File: config.mk
export PLATFORM = ihp-sg13g2
export DESIGN_NAME = mdio_peripheral
export DESIGN_NICKNAME = d
export VERILOG_FILES = /design/src/rtl/mdio_pkg.sv /design/src/rtl/mdio_peripheral.sv
export SDC_FILE = /design/constraint.sdc
export NUM_CORES = 1
export LEC_CHECK = 0
export ABC_CLOCK_PERIOD_IN_PS = 1050
export BUFFER_PORTS_ARGS = -buffer_cell sg13g2_buf_2
export CAP_MARGIN = 15
export CORE_ASPECT_RATIO = 0.7
export CORE_MARGIN = 22
export CORE_UTILIZATION = 52
export CTS_BUF_LIST = sg13g2_buf_16
export CTS_CLUSTER_DIAMETER = 50
export DETAILED_ROUTE_END_ITERATION = 16
export MAX_ROUTING_LAYER = Metal4
export PLACE_DENSITY = 0.85
export SYNTH_ARGS = -nofsm -noshare
export SYNTH_HDL_FRONTEND = slang
export SYNTH_SLANG_ARGS = --single-unit
File: constraint.sdc
create_clock -name CLK -period 1.05 [get_ports CLK]
set_input_delay 0.1575 -clock CLK [delete_from_list [all_inputs] [get_ports CLK]]
set_output_delay 0.1575 -clock CLK [all_outputs]
set_load 0.1 [all_outputs]
File: src/rtl/mdio_pkg.sv
// Shared definitions for the Clause-22 MDIO peripheral and its register bank:
// FSM state encoding, frame field codes and bit-position landmarks.
package mdio_pkg;

  typedef enum logic [2:0] {
    S_IDLE      = 3'd0,
    S_HEADER    = 3'd1,
    S_WRITE     = 3'd2,
    S_READ_TA   = 3'd3,
    S_READ_DATA = 3'd4,
    S_DISCARD   = 3'd5
  } mdio_state_e;

  localparam logic [1:0] MDIO_ST = 2'b01;
  localparam logic [1:0] OP_WR   = 2'b01;
  localparam logic [1:0] OP_RD   = 2'b10;

  // Bit positions are MDC-rise numbers within a frame (1-based).
  localparam logic [5:0] HDR_BITS   = 6'd14;
  localparam logic [5:0] FRAME_BITS = 6'd32;
  localparam logic [5:0] TA_END     = 6'd16;

  localparam int unsigned REG_NUM = 32;
  localparam int unsigned DATA_W  = 16;

endpackage

File: src/rtl/mdio_peripheral.sv
// PHY-side Clause-22 MDIO slave. MDC is sampled on CLK; every frame action
// happens on the CLK cycle where an MDC rise or fall is detected.
// Optional build macro MDIO_PHYAD_FILTER_EN: frames whose PHYAD differs from
// PHY_ADDR are silently discarded (no FRAME_ERR, no ADDR update).
module mdio_peripheral
  import mdio_pkg::*;
#(
  parameter logic [4:0] PHY_ADDR = 5'd1
) (
  input  logic        CLK,
  input  logic        RESET,
  input  logic        MDC,
  input  logic        MDIO_OE,
  input  logic        MDIO_OUT,
  output logic        MDIO_IN,
  output logic [4:0]  ADDR,
  output logic [15:0] WR_DATA,
  output logic        WR_STB,
  input  logic [15:0] RD_DATA,
  output logic        FRAME_ERR
);

  mdio_state_e state_q, state_d;
  logic        mdc_q;
  logic [5:0]  cnt_q, cnt_d;
  logic [12:0] hdr_q, hdr_d;       // first 13 header bits; bit 14 is taken live
  logic [15:0] wsh_q, wsh_d;       // TA bits shift out the top before data lands
  logic [15:0] rsh_q, rsh_d;
  logic        cap_q, cap_d;
  logic        mdio_in_q, mdio_in_d;
  logic [4:0]  addr_q, addr_d;
  logic [15:0] wr_data_q, wr_data_d;
  logic        wr_stb_q, wr_stb_d;
  logic        frame_err_q, frame_err_d;

  logic        rise_s, fall_s;
  logic [5:0]  cnt_inc_s;
  logic [13:0] hdr_full_s;
  logic [1:0]  st_s, op_s;
  logic [4:0]  phyad_s, regad_s;
  logic        hdr_bad_s, phy_hit_s, phy_drop_s;

  assign rise_s     = MDC & ~mdc_q;
  assign fall_s     = ~MDC & mdc_q;
  assign cnt_inc_s  = cnt_q + 6'd1;
  assign hdr_full_s = {hdr_q, MDIO_OUT};
  assign st_s       = hdr_full_s[13:12];
  assign op_s       = hdr_full_s[11:10];
  assign phyad_s    = hdr_full_s[9:5];
  assign regad_s    = hdr_full_s[4:0];
  assign hdr_bad_s  = (st_s != MDIO_ST) || ((op_s != OP_WR) && (op_s != OP_RD));
  assign phy_hit_s  = (phyad_s == PHY_ADDR);

`ifdef MDIO_PHYAD_FILTER_EN
  assign phy_drop_s = ~phy_hit_s;
`else
  logic unused_phy_hit_s;
  assign unused_phy_hit_s = phy_hit_s;
  assign phy_drop_s       = 1'b0;
`endif

  // State register.
  always_ff @(posedge CLK or negedge RESET) begin
    if (!RESET) begin
      state_q <= S_IDLE;
    end else begin
      state_q <= state_d;
    end
  end

  // Next-state decode driven by detected MDC edges and the bit counter.
  always_comb begin
    state_d = state_q;
    case (state_q)
      S_IDLE: begin
        if (rise_s && MDIO_OE) state_d = S_HEADER;
        else                   state_d = S_IDLE;
      end
      S_HEADER: begin
        if (rise_s && (cnt_inc_s == HDR_BITS)) begin
          if (hdr_bad_s || phy_drop_s) state_d = S_DISCARD;
          else if (op_s == OP_WR)      state_d = S_WRITE;
          else                         state_d = S_READ_TA;
        end else begin
          state_d = S_HEADER;
        end
      end
      S_WRITE: begin
        if (rise_s && (cnt_inc_s == FRAME_BITS)) state_d = S_IDLE;
        else if (rise_s && !MDIO_OE)             state_d = S_IDLE;
        else                                     state_d = S_WRITE;
      end
      S_READ_TA: begin
        if (fall_s && (cnt_q == TA_END)) state_d = S_READ_DATA;
        else                             state_d = S_READ_TA;
      end
      S_READ_DATA: begin
        if (fall_s && (cnt_q == FRAME_BITS)) state_d = S_IDLE;
        else                                 state_d = S_READ_DATA;
      end
      S_DISCARD: begin
        if (rise_s && (cnt_inc_s == FRAME_BITS)) state_d = S_IDLE;
        else                                     state_d = S_DISCARD;
      end
      default: state_d = S_IDLE;
    endcase
  end

  // Datapath and output next values: shifting, counting, strobes and MDIO_IN.
  always_comb begin
    cnt_d       = cnt_q;
    hdr_d       = hdr_q;
    wsh_d       = wsh_q;
    rsh_d       = rsh_q;
    cap_d       = 1'b0;
    mdio_in_d   = mdio_in_q;
    addr_d      = addr_q;
    wr_data_d   = wr_data_q;
    wr_stb_d    = 1'b0;
    frame_err_d = 1'b0;
    case (state_q)
      S_IDLE: begin
        if (rise_s && MDIO_OE) begin
          hdr_d = hdr_full_s[12:0];
          cnt_d = 6'd1;
        end else begin
          cnt_d = cnt_q;
        end
      end
      S_HEADER: begin
        if (rise_s) begin
          hdr_d = hdr_full_s[12:0];
          cnt_d = cnt_inc_s;
          if (cnt_inc_s == HDR_BITS) begin
            if (hdr_bad_s) begin
              frame_err_d = 1'b1;
            end else if (!phy_drop_s) begin
              addr_d = regad_s;
              cap_d  = (op_s == OP_RD);
            end else begin
              addr_d = addr_q;
            end
          end else begin
            frame_err_d = 1'b0;
          end
        end else begin
          cnt_d = cnt_q;
        end
      end
      S_WRITE: begin
        if (rise_s) begin
          cnt_d = cnt_inc_s;
          wsh_d = {wsh_q[14:0], MDIO_OUT};
          if (cnt_inc_s == FRAME_BITS) begin
            wr_data_d = {wsh_q[14:0], MDIO_OUT};
            wr_stb_d  = 1'b1;
          end else begin
            wr_stb_d  = 1'b0;
          end
        end else begin
          cnt_d = cnt_q;
        end
      end
      S_READ_TA: begin
        // ADDR became valid on entry, so the bank output is stable now.
        if (cap_q) rsh_d = RD_DATA;
        else       rsh_d = rsh_q;
        if (rise_s) begin
          cnt_d = cnt_inc_s;
        end else if (fall_s && (cnt_q == TA_END - 6'd1)) begin
          mdio_in_d = 1'b0;
        end else if (fall_s && (cnt_q == TA_END)) begin
          mdio_in_d = rsh_q[15];
          rsh_d     = {rsh_q[14:0], 1'b0};
        end else begin
          cnt_d = cnt_q;
        end
      end
      S_READ_DATA: begin
        if (rise_s) begin
          cnt_d = cnt_inc_s;
        end else if (fall_s && (cnt_q == FRAME_BITS)) begin
          mdio_in_d = 1'b0;
        end else if (fall_s) begin
          mdio_in_d = rsh_q[15];
          rsh_d     = {rsh_q[14:0], 1'b0};
        end else begin
          mdio_in_d = mdio_in_q;
        end
      end
      S_DISCARD: begin
        if (rise_s) cnt_d = cnt_inc_s;
        else        cnt_d = cnt_q;
      end
      default: begin
        cnt_d     = 6'd0;
        mdio_in_d = 1'b0;
      end
    endcase
  end

  // Datapath and output registers; asynchronous reset clears MDIO_IN mid-frame.
  always_ff @(posedge CLK or negedge RESET) begin
    if (!RESET) begin
      mdc_q       <= 1'b0;
      cnt_q       <= 6'd0;
      hdr_q       <= 13'd0;
      wsh_q       <= 16'd0;
      rsh_q       <= 16'd0;
      cap_q       <= 1'b0;
      mdio_in_q   <= 1'b0;
      addr_q      <= 5'd0;
      wr_data_q   <= 16'd0;
      wr_stb_q    <= 1'b0;
      frame_err_q <= 1'b0;
    end else begin
      mdc_q       <= MDC;
      cnt_q       <= cnt_d;
      hdr_q       <= hdr_d;
      wsh_q       <= wsh_d;
      rsh_q       <= rsh_d;
      cap_q       <= cap_d;
      mdio_in_q   <= mdio_in_d;
      addr_q      <= addr_d;
      wr_data_q   <= wr_data_d;
      wr_stb_q    <= wr_stb_d;
      frame_err_q <= frame_err_d;
    end
  end

  assign MDIO_IN   = mdio_in_q;
  assign ADDR      = addr_q;
  assign WR_DATA   = wr_data_q;
  assign WR_STB    = wr_stb_q;
  assign FRAME_ERR = frame_err_q;

endmodule

==> results by stage, run 1 <==
Detailed routing:
- The routed design uses 5340 um of Metal3 wire.
- In the detailed route, the total length drawn on Metal4 is 282 um.
- The pre-antenna-repair detailed-routing pass consisted of 4 iterations.
- The DRC violations left is 0.
- The DRC violation total after the first TritonRoute iteration is 130.
- Detailed routing inserted a total of around 2.9k vias.
- The detailed router put a total of 6450 um of wire on Metal2.
- The antenna violation net count after detailed routing is 0.
- Dividing the detail-routed wire length by the instance count gives 25.7 um.
- The routed via count divided by cell count is roughly 6.
- The aggregate routed wire length is roughly 12000 um.

GRT:
- The first global-routing pass estimated 19200 um of wire.
- After global routing, the most crowded layer is Metal2.
- The maximum number of pins on one net before global-route repair is 17.
- The global-route Metal2 utilization is between 10% and 20%.
- The total track usage is under 10%.
- The leftover overflow at the end of global routing is 0.
- The number of antenna violations at the first check in global routing is 0.
- In the global route stage, Metal4 resource usage came out at 0%.
- The via count of the first global-routing pass is 3007.
- Global routing used roughly 11% of the available Metal3 tracks.

Run status:
- The run finished, with violations left.
- The checks that failed: fanout limit, setup timing.

Critical path:
- The maximum cell stage delay along the critical path is 0.24 ns.
- Grouping stages by cell kind, the critical path spends the most delay in simple AND/OR/NAND/NOR gates.
- STA classifies the critical path endpoint as a flop.
- For the worst setup path, the data required time is 1.13 ns.
- The worst register-to-register path begins at cnt_q[2]$_DFFE_PN0P_.
- The depth of the worst register-to-register path is 8.
- The sort of element at the start of the critical path is a flop.
- Along the worst path, the maximum fanout reaches 4.
- The start-to-end type of the worst setup path is flop to flop.
- The worst register-to-register path ends at rsh_q[2]$_DFFE_PN0P_.
- The launch point of the worst path is cnt_q[2]$_DFFE_PN0P_.
- The reg-to-reg setup timing slack is -0.17 ns.
- The count of buffer and inverter cells on the critical path is 3.
- Traced cell by cell, the critical path runs through or4_1 > buf_4 > nor3_2 > buf_1 > buf_2 > o21ai_1 > o21ai_1 > a22oi_1.
- STA puts the critical path data arrival time at 1.30 ns.
- The worst-path cell with the longest stage delay is or4_1.
- By instance count, the cell type seen most on the critical path is o21ai_1.

STA:
- Adding up every negative setup slack in the final design gives -3.18 ns.
- The number of max-fanout violations in the final report was 1.
- The peak clock frequency supported by timing is roughly 800 MHz.
- The worst hold margin is between 0.07 and 0.08 ns.
- Setup violations remaining at the end of the flow were counted as 40.
- The count of endpoints failing hold in the final timing report came to 0.
- Setup slack on the critical path of the routed design comes to -0.165 ns.
- The measured slew at the worst slew-check pin is 0.226 ns.
- The final clock period utilization by the worst path is 116%.
- Setup repair after global routing could not meet its margin everywhere.
- The worst path in the final design needs a cycle of roughly 1.2 ns, including I/O delays and setup.
- The final count of pins violating max slew is 0.
- For the final database, setup skew stands at 0.00824 ns.
- Measured against its own limit, the worst slew margin works out to 91.0%.

Power:
- Internal power comes to 0.00747 W.
- In this run the power density over the cells is 1060 mW/mm2.
- The worst IR drop on VDD is about 0.0080 V.
- The switching part of the total power is 18.9%.
- For this design the static power due to leakage is 304 nW.
- The clock network is responsible for about 37% of the overall power.
- In this run the power spent charging and discharging nets is 0.00175 W.
- The power share of the sequential group is between 50% and 60%.
- Per report_power, the combinational group accounts for 12.1% of the total.

Die:
- The area enclosed by the die boundary is around 0.025 mm2.
- The flow inserted 0 tap cells.
- 45 I/O pins were placed.
- The number of rows in the core area is 24.
- The die span in y is 139 um.
- The die is between 150 and 200 um wide.
- In this run the standard cell core region covers 0.0122 mm2.
- The starting utilization of the core area is 54.4%.

Clocking:
- The clock input transition at the sequential cells of the worst setup and hold paths is approximately 0.020 ns.
- Clock tree synthesis found a total of 79 sinks.
- The total CTS buffers is 17.
- TritonCTS built the clock tree.
- The longest clock path from root to sink contains 2 buffers.
- The clock latency reported for the late side of the worst-skew pair is 0.21 ns.
- The number of levels in the clock H-tree is 4.
- The cell sitting at the root of the clock tree is a buf_16.

Place:
- The number of buffers added on ports is 44.
- The wire-length estimate of the detail-placed layout is 8960 um.
- The total instance count after detailed placement is 431.
- The global placer's final weighted congestion is 0.593.

Logic synthesis:
- A synthesized cell averages 20.5 um2.
- The sequential-to-total area share from yosys stat is 58.2%.
- Synthesis produced a netlist with a net count of 346.
- The instance count of the mapped netlist is 325.
- The number of synthesized register bits is 79.
- The synthesis warning total is 1.
- Counting distinct cell types in the post-synthesis netlist gives 33.
- The cell area after synthesis is about 0.0067 mm2.

Flow run:
- The tool flagged a number of max-cap violations equal to 0.

Final layout:
- The number of antenna cells inserted is 0.
- Cells fill 70.7% of the core in the end.
- Cells with a size suffix above 1 make up roughly 28% of the layout.
- The final standard cell count with taps included and fillers excluded is 469.
- The count of nets after finishing is 477.
- The area growth from synthesis to layout is 30.1%.

Min path:
- The hold-critical path endpoint is mdc_q$_DFF_PN0_.
- The startpoint of the worst hold path is MDC.
- The tightest min-delay check is of the input pin to flop type.
- Counting instances, the worst hold path has a depth of 1.
stage by stage:
step	total power, W	area [um2]	setup WS (ns)
floorplan	0.00533	6740	-0.0405
global route	0.00949	8660	-0.217
finish	0.00921	8660	-0.165
detailed placement	0.00568	7580	-0.185
CTS	0.00911	8490	-0.136
global placement	0.00563	7580	-0.0565
metal layers:
| layer | vias to the layer above | share of wire, % |
|---|---|---|
| Metal1 | 1489 | - |
| Metal2 | 1309 | 53 |
| Metal3 | 62 | 44 |
| Metal4 | 0 | 2.3 |
| Metal5 | - | 0 |
power groups by stage:
stage	Clock (W)	Combinational, W	Sequential (W)
floorplan	0	0.000681	0.00464
CTS	0.00344	0.00101	0.00466
global route	0.00355	0.00122	0.00472
detailed placement	0	0.000991	0.00469
global placement	0	0.000954	0.00467
finish	0.00341	0.00112	0.00469
worst reg2reg max path, stage delays in order (launching register included):
cell      delay (ns)
dfrbpq_2        0.19
or4_1           0.24
buf_4           0.10
nor3_2          0.17
buf_1           0.12
buf_2           0.08
o21ai_1         0.07
o21ai_1         0.05
a22oi_1         0.09
layout make-up:
| cell class | instances | area [um2] |
|---|---|---|
| clock buffer | 17 | 771 |
| clock inverter | 15 | 81.6 |
| fill | 488 | 3580 |
| inverter | 25 | 143 |
| multi-input combinational | 201 | 2460 |
| sequential | 79 | 3890 |
| timing repair buffer | 132 | 1310 |
registers in the layout, summed over array words and instances, names as in the netlist:
| register | cells |
|---|---|
| ADDR | 5 |
| hdr_q | 13 |
| cap_q | 1 |
| WR_DATA | 16 |
| mdc_q | 1 |
| WR_STB | 1 |
| state_q | 3 |
| FRAME_ERR | 1 |
| MDIO_IN | 1 |
| cnt_q | 6 |
| wsh_q | 15 |
| rsh_q | 16 |
kinds of logic after synthesis:
kind of cell	synth area share [%]
flops	58.2
compound gates	11.5
simple gates	10.4
mux	14.2
buf+inv	5.62
xor+xnor	0.218
layout by cell type, fill, tap and decap left out, types with 2 or more instances in the layout:
cell      count
a22oi_1      19
nor3_2        2
buf_4         9
nand2b_1      4
buf_16       18
mux2_1       52
nor3_1        5
dfrbpq_2      9
nor2_2        5
o21ai_1      40
nor2_1        7
nand3_1       6
buf_2        67
dfrbpq_1     70
nand2b_2      2
buf_8         8
nor4_1        2
nor2b_1       6
a21oi_1       7
buf_1        47
nand2_2       5
or4_1         2
and4_1        2
a221oi_1      2
inv_1        38
nor4_2        2
nand3b_1      2
and2_1        5
a21o_1        8
nand2_1      10
and3_1        2
synth_stat cells (all sizes together):
cell type  count  area share [%]
dfrbpq        79              58
mux2          52              14
o21ai         40             5.5
inv           25             2.1
buf           20             3.5
a22oi         19             3.1
nand2         15             1.7
nor2          12             1.3
a21o           8             1.5
a21oi          7            0.95
nor2b          7             1.0
nor3           7             1.2
nand2b         6            0.90
nand3          6            0.82
and2           5            0.68
nor4           4            0.82
a221oi         2            0.44
and3           2            0.38
and4           2            0.44
nand3b         2            0.38
or4            2            0.44
or2            1            0.14
or3            1            0.19
xor2           1            0.22
worst max-delay path by stage:
stage | to | slack (ns) | cells past startpoint
after floorplan | rsh_q[13]$_DFFE_PN0P_ | -0.04 | 9
after global placement | rsh_q[10]$_DFFE_PN0P_ | -0.06 | 8
after detailed placement | rsh_q[14]$_DFFE_PN0P_ | -0.18 | 7
after CTS | MDIO_IN$_DFFE_PN0P_ | -0.14 | 6
after global routing | MDIO_IN$_DFFE_PN0P_ | -0.22 | 6
final | rsh_q[2]$_DFFE_PN0P_ | -0.17 | 8
repair_timing:
action                     in CTS  in global routing
hold endpoints to repair        0                  0
hold buffers                    0                  0
setup buffers                   4                  3
gates cloned                    0                  0
gates resized for setup         7                 32
pin swaps                      12                 20
setup endpoints to repair      52                 68
No activity file was read; power rests on OpenSTA's default activity.
==> run 2, diff against run 1 <==
Settings changed: ABC_CLOCK_PERIOD_IN_PS 1050 to 1400, CORE_UTILIZATION 52 to 62, PLACE_DENSITY 0.85 to 0.94.
Clock period 1.05 ns to 1.4 ns, I/O delays scaled along.
==> run 2 against run 1 <==
Compared with the run above:
- the run ends with fanout limit unresolved
- die area is 12% lower
- core utilization is 7.3 points higher
- sequential cell count stayed put
- sequential share of layout area is 3.5 points higher
- register-to-register slack better by 0.24 ns
- hold slack better by 0.074 ns
- via count is 6.1% lower
- wire length is 4.9% lower
- design area is 7.6% lower
- combinational power is 43% lower
- critical endpoint is now rsh_q[12]$_DFFE_PN0P_
==> results by stage, run 2 (synthesis results as in run 1) <==
Detailed routing:
- The DRC violations left is 0.
- The DRC violation total after the first TritonRoute iteration is between 90 and 100.
- For this block, the routed nets add up to 11500 um of wire.
- In the routed layout, each cell is associated on average with a via count of 6.52.
- The total iterations of the first detailed-routing run is 4.
- Dividing the detail-routed wire length by the instance count gives 27.9 um.
- The total via count in the routed design is about 2.7k.
- The antenna violation net count after detailed routing is 0.

Clocking:
- The H-tree was split into 4 levels.
- Clock latency on the worst-skew pair, taken at its later pin, is 0.22 ns.
- For this design, the sink count on the clock tree is 79.
- After clock tree synthesis, the clock-pin slew on the worst setup and hold paths is 0.02 ns.
- The hold-fix buffer count after cts is 0.
- In this run the deepest clock path goes through 2 buffers.
- The tree is rooted in a buf_16.
- The CTS tree is done.
- The total CTS buffers is 17.

Min path:
- The type of the tightest min-delay check is input pin to flop.

Critical path:
- Of all nets on the critical path, the largest fanout is 8.
- The critical path goes through nand2b_1 > nor4_1 > a21o_1 > buf_1 > buf_1 > a22oi_1.
- In this design, the stage delay of the slowest critical-path cell is 0.24 ns.
- The startpoint identified for the worst register-to-register timing path is mdc_q$_DFF_PN0_.
- The launch point of the worst path is mdc_q$_DFF_PN0_.
- The capturing instance or port of the critical path is rsh_q[12]$_DFFE_PN0P_.
- STA puts the critical path data required time at 1.48 ns.
- STA classifies the critical path endpoint as a flop.
- The worst-path cell with the longest stage delay is dfrbpq_1.
- The reg-to-reg setup timing slack is ~0.073 ns.
- The worst setup path is launched from a flop.
- The worst register-to-register path ends at rsh_q[12]$_DFFE_PN0P_.
- Measured in cells, the most critical reg-to-reg path has a length of 6.
- The most prevalent standard cell on the critical path is buf_1.
- The critical path is of the flop to flop type.
- At the worst endpoint, the arrival time is 1.41 ns.

STA:
- The final clock period utilization by the worst path is a little over nine tenths.
- The total of endpoints with negative setup slack in the final report is 0.
- Across all hold checks on the routed design, the worst slack comes to 0.145 ns.
- On the final layout, the worst clock skew is about 0.013 ns.
- Setup repair after global routing left no endpoint under its margin.
- Headroom to the max-slew limit came out at 87.0%.
- The final count of pins violating max slew is 0.
- The number of max-fanout violations in the final report is 1.
- The count of endpoints failing hold in the final timing report is 0.
- The final worst slack is around 0.073 ns.
- The routed design could run at a clock period as short as roughly 1.3 ns.
- For the pin with the worst max-slew slack, the measured transition is 0.326 ns.
- The peak clock frequency supported by timing is about 750 MHz.

Final layout:
- The share of layout cells above drive strength 1 is 19.9%.
- The layout overhead on the synthesized area is 20.2%.
- At the end of the flow the core is filled with cells to 78.0%.
- The number of fill cells is 361.
- The leading cell type in the layout, fill and taps excluded is dfrbpq_1.
- Leaving out fill and tap cells, the most frequent cells in the layout are 79 x dfrbpq_1, 52 x mux2_1, 52 x buf_2, 40 x o21ai_1, 32 x buf_1.
- The count of nets after finishing is 434.
- The number of antenna diodes in the final layout is 0.
- Once layout is complete, the cells apart from fillers number 412.

Power:
- The switching power of the nets is 0.00118 W.
- The share of power burned in the clock network is 37.0%.
- The internal power of the cells totals 0.00543 W.
- Dividing total power by cell area gives a power density of 826 mW/mm2.
- Net switching is 17.9% of the power.
- In this run, the combinational gates consume 9.6% of the power.
- The analysis attributes to cell leakage a power of 213 nW.
- The power share of the sequential group is 53.3%.
- The worst IR drop on VDD is 0.0141 V.

GRT:
- The total track usage is 10.0%.
- The first global-routing pass estimated 18200 um of wire.
- The via count of the first global-routing pass is 2785.
- The leftover overflow at the end of global routing is 0.
- The number of antenna violations at the first check in global routing is 0.
- Entering global routing, the biggest net connects 17 pins.

Die:
- After floorplanning, the core was divided into 22 placement rows.
- The core region is just over 0.01 mm2.
- Tap insertion was completed with 0 tapcells.
- The starting utilization of the core area is 64.9%.
- The die width is 168 um.
- The die span in y is about 130 um.
- The area enclosed by the die boundary is 0.0219 mm2.
- Pin placement for this block handled 45 I/O pins.

Place:
- After legalization and detailed placement, the total HPWL measured roughly 9000 um.
- The total instance count after detailed placement is 393.
- The global placer's final weighted congestion is 0.638.
- The number of buffers added on ports is 44.
- Timing analysis after detailed placement gives a worst setup slack of -0.00363 ns.

Run status:
- The final reports fail on fanout limit.
- The run finished, with violations left.

Flow run:
- Max-cap violations in this run came to 0.
run 2: cell count changes in the layout (fill, tap and decap cells not counted), sizes merged:
cell | before | now
inv | 40 | 26
buf | 149 | 106
run 2: power by group through the flow:
| stage | combinational [W] | clock, W | sequential (W) |
|---|---|---|---|
| floorplan | 0.000501 | 0 | 0.00348 |
| global placement | 0.000585 | 0 | 0.00353 |
| detailed placement | 0.000611 | 0 | 0.00355 |
| CTS | 0.000624 | 0.00247 | 0.00352 |
| global route | 0.000681 | 0.00255 | 0.00355 |
| finish | 0.000636 | 0.00245 | 0.00352 |
run 2: how the worst min path moves through the flow:
stage | startpoint | slack [ns] | cells past startpoint | end
after floorplan | MDC | 0.24 | 0 | mdc_q$_DFF_PN0_
after global placement | rsh_q[15]$_DFFE_PN0P_ | 0.29 | 2 | rsh_q[15]$_DFFE_PN0P_
after detailed placement | rsh_q[15]$_DFFE_PN0P_ | 0.29 | 2 | rsh_q[15]$_DFFE_PN0P_
after CTS | MDC | 0.13 | 1 | mdc_q$_DFF_PN0_
after global routing | MDC | 0.14 | 1 | mdc_q$_DFF_PN0_
final | MDC | 0.14 | 1 | mdc_q$_DFF_PN0_
run 2: layout make-up:
class	instances	area, um2	area share (%)
flip-flops and latches	79	3870	48.4
multi-input cells	201	2420	30.3
repair buffers	89	795	9.93
clock buffers	17	771	9.64
inverters	25	138	1.72
clock inverters	1	5.44	0.0680
run 2: critical path: cells and delay by family (launching register included):
family / cells / cell delay (ns)
flip-flops: 1 / 0.24
AO/OA/AOI/OAI: 2 / 0.27
buffers and inverters: 2 / 0.36
AND/OR/NAND/NOR: 2 / 0.32
run 2: metal layers:
metal / vias to the layer above / track usage, % / routed length, um
Metal1: 1377 / - / -
Metal2: 1201 / 17.6 / 5770
Metal3: 107 / 11.7 / 5150
Metal4: 0 / 0.266 / 556
Metal5: - / - / 0
run 2: metrics by stage:
step | TNS [ns] | power, W | area, um2
floorplan | 0 | 0.00398 | 6660
global placement | 0 | 0.00412 | 7200
detailed placement | -0.00363 | 0.00416 | 7200
CTS | 0 | 0.00662 | 7980
global route | 0 | 0.00678 | 8000
finish | 0 | 0.00661 | 8000
run 2: what timing repair did:
| item | CTS | global route |
|---|---|---|
| setup buffers | 0 | 1 |
| gates resized for setup | 0 | 1 |
| setup endpoints to repair | 0 | 7 |
==> run 3, diff against run 2 <==
Settings changed: ABC_AREA set to 1, CORE_UTILIZATION 62 to 63, GPL_TIMING_DRIVEN set to 0, PLACE_DENSITY 0.94 to 0.95.
==> run 3 against run 2 <==
Compared with the run above:
- the flow still finishes with violations (fanout limit)
- first-iteration DRC count is 120% higher
- global-route usage is 1.8 points higher
- clock-buffer cell count stayed put
- fmax is 1.9% higher
- sequential share of layout area is 3.3 points lower
- critical path type unchanged
- largest cell class unchanged
- highest routed layer unchanged
==> results by stage, run 3 <==
Detailed routing:
- The average wire per standard cell is about 25 um.
- The total iterations of the first detailed-routing run is 4.
- Across all layers, the routed design uses between 3k and 4k vias.
- In this run the remaining antenna-violating nets after routing total 0.
- The routed design has approximately 14000 um of wire.
- The DRC violations left is 0.
- The routed via count divided by cell count is 6.17.
- For this block, the initial DRC count from the detailed router was 205.

Die:
- The floorplan step set the die height to about 130 um.
- The initial utilization of the core area, before any placement, comes to roughly 64%.
- After floorplanning, the core was sized to cover 0.0110 mm2.
- Row generation in the floorplan step produced 23 rows.
- The design received a total of 0 well taps at floorplan.
- The die width is 171 um.
- The die covers approximately 0.023 mm2.
- In this run the count of I/O pins placed on the die edge is 45.

Logic synthesis:
- The average instance in the mapped netlist occupies 15.6 um2.
- The cell area after synthesis is 0.00706 mm2.
- The commonest cells after synthesis are 87 x nand2_1, 79 x dfrbpq_1, 48 x nor2_1.
- The unique cell type count in the Yosys netlist is 24.
- The flip-flop cell with the highest count after synthesis is dfrbpq_1.
- The synthesized design contains 79 register bits.
- The cell taking the most area after synthesis is dfrbpq_1.
- The number of nets handed over by synthesis was between 400 and 500.
- The sequential-to-total area share from yosys stat is 54.8%.
- In the post-synthesis netlist, the biggest area contributors are dfrbpq_1 55%, nand2_1 8.9%, nand2_2 5.6%.
- The instance count of the mapped netlist is 451.
- The most common cell in the synthesized netlist is nand2_1.
- For this run, the number of Yosys warnings is 1.
- The proportion of netlist area held by the largest area contributor is 54.8%.

Min path:
- The worst hold path begins at MDC.
- The tightest min-delay check is of the input pin to flop type.

GRT:
- The via count of the first global-routing pass is 3468.
- For this run the aggregate overflow at the end of global routing stands at 0.
- Entering global routing, the biggest net connects 17 pins.
- The number of antenna violations at the first check in global routing is 0.
- The global-route wire length before repair is 22300 um.
- The total track usage is 11.9%.

STA:
- The final worst slack is 0.0982 ns.
- After layout, the minimum clock period comes to between 1 and 1.5 ns.
- For the pin with the worst max-slew slack, the measured transition is 0.269 ns.
- Setup violations remaining at the end of the flow were counted as 0.
- The count of endpoints failing hold in the final timing report is 0.
- For the final routed database, the setup TNS stands at 0 ns.
- The number of max-fanout violations in the final report was 1.
- Setup repair after global routing left no endpoint under its margin.
- On the final layout, the worst clock skew is 0.00670 ns.
- The final count of pins violating max slew was 0.
- Of the available clock period, the critical path in the final layout requires between 90% and 100%.
- The peak clock frequency supported by timing is 768 MHz.
- Measured against its own limit, the worst slew margin works out to between 80 and 90%.

Final layout:
- The library cells used most frequently in the layout, excluding fill and tap cells, are 86 x nand2_1, 77 x dfrbpq_1, 54 x buf_2, 46 x nor2_1, 43 x inv_1.
- For this run, the post-layout net count is 573.
- The number of antenna cells inserted is 0.
- The library cell used most frequently in the layout, excluding fill and tap cells, is nand2_1.
- The final standard cell count with taps included and fillers excluded is 551.
- Cells with a size suffix above 1 make up 26.5% of the layout.
- The area growth from synthesis to layout is 21.7%.

Clocking:
- The clock input transition at the sequential cells of the worst setup and hold paths is 0.02 ns.
- The buffer depth of the longest clock path is 2.
- The clock net in this run drives a total of 79 sinks.
- The clock reaches the later pin of the worst-skew pair after ~0.21 ns.
- CTS placed an instance of buf_16 at the clock tree root.
- TritonCTS built the clock tree.
- In this run, CTS created clock tree buffers numbering 17.
- The number of levels in the clock H-tree is 4.

Power:
- Summed over all nets, the switching power comes to 0.00144 W.
- Per report_power, the combinational group accounts for 13.1% of the total.
- The leakage component of the power is 221 nW.
- The worst IR drop on VDD is approximately 0.016 V.
- The total power per unit cell area is 830 mW/mm2.
- The share of total power dissipated in sequential elements is 52.2%.
- The clock network burns 34.7% of the power.
- In this run switching power makes up 20.2% of total power.
- Internal power comes to 0.00569 W.

Place:
- The pre-CTS setup slack is -0.233 ns.
- The number of buffers added on ports is 44.
- The HPWL after detailed placement is 10000 um.
- The total instance count after detailed placement is between 500 and 600.
- The global placer's final weighted congestion is 0.626.

Critical path:
- The critical path data required time is about 1.5 ns.
- The launch point of the worst path is cnt_q[1]$_DFFE_PN0P_.
- The worst-path maximum fanout is 8.
- For the worst setup path, the data arrival time is approximately 1.4 ns.
- The worst register-to-register path begins at cnt_q[1]$_DFFE_PN0P_.
- The start-to-end type of the worst setup path is flop to flop.
- The type of destination of the critical path is a flop.
- STA classifies the critical path startpoint as a flop.

Run status:
- The run finished, with violations left.
- The checks that failed: fanout limit.

Flow run:
- Across the run, the number of max-cap violations was 0.
-- run 3: per-layer routing --
layer   GRT usage [%]  wire, um  share of wire (%)  vias to the layer above
Metal1              -         -                  -                     1686
Metal2           22.1      7160                 52                     1595
Metal3           13.0      6040                 44                      116
Metal4          0.181       621                4.5                        0
Metal5              -         0                  0                        -
-- run 3: repair_timing --
action,CTS,global route
gates resized for setup,8,16
endpoints found under the setup margin,27,35
pin swaps,5,3
setup buffers,8,1
hold buffers,0,0
-- run 3: area by class of cell --
type / instances / area [um2]
Clock buffer: 17 / 771
Multi-Input combinational cell: 307 / 2690
Timing Repair Buffer: 82 / 737
Fill cell: 426 / 2380
Sequential cell: 79 / 3870
Buffer: 18 / 249
Inverter: 47 / 265
Clock inverter: 1 / 5.44
-- run 3: final timing paths --
path / end / slack, ns / cells after the start
max: rsh_q[15]$_DFFE_PN0P_ / 0.1 / 13
min: mdc_q$_DFF_PN0_ / 0.10 / 1
max reg2reg: rsh_q[15]$_DFFE_PN0P_ / 0.1 / 13
min reg2reg: rsh_q[10]$_DFFE_PN0P_ / 0.29 / 2
max in group asynchronous: WR_DATA[6]$_DFFE_PN0P_ / 0.47 / 4
min in group asynchronous: rsh_q[4]$_DFFE_PN0P_ / 0.37 / 2
-- run 3: cell families (layout without fill, tap and decap cells) --
logic type / Yosys count / in the layout / share of synthesized area, %
simple gates: 229 / 229 / 27.6
buf+inv: 65 / 165 / 7.20
compound gates: 76 / 76 / 9.87
flops: 79 / 79 / 54.8
xor+xnor: 1 / 1 / 0.206
mux: 1 / 1 / 0.257
-- run 3: stage by stage --
step | hold slack (ns) | total power [W] | cell area, um2 | utilization, %
global placement | 0.277 | 0.00450 | 7460 | 67.9
CTS | 0.0904 | 0.00710 | 8520 | 77.6
global route | 0.0811 | 0.00737 | 8590 | 78.3
floorplan | 0.242 | 0.00433 | 7060 | -
finish | 0.104 | 0.00713 | 8590 | 78.3
detailed placement | 0.286 | 0.00458 | 7670 | 69.9
-- run 3: worst max-delay path: stages, from the launching register on --
cell and delay (ns):
dfrbpq_1 0.22, inv_2 0.05, nand2_2 0.06, nor3_2 0.09, nand3_1 0.11, buf_4 0.11
buf_4 0.10, nand2_2 0.05, buf_8 0.07, buf_4 0.10, nor2b_1 0.05, nor2_2 0.07
nand2_2 0.07, nand2_2 0.03
-- run 3: power groups by stage --
stage | Combinational, W | Clock [W] | Sequential, W
global placement | 0.000781 | 0 | 0.00372
global route | 0.00104 | 0.00258 | 0.00375
CTS | 0.000897 | 0.00249 | 0.00371
finish | 0.000931 | 0.00248 | 0.00372
floorplan | 0.000636 | 0 | 0.00370
detailed placement | 0.000852 | 0 | 0.00373
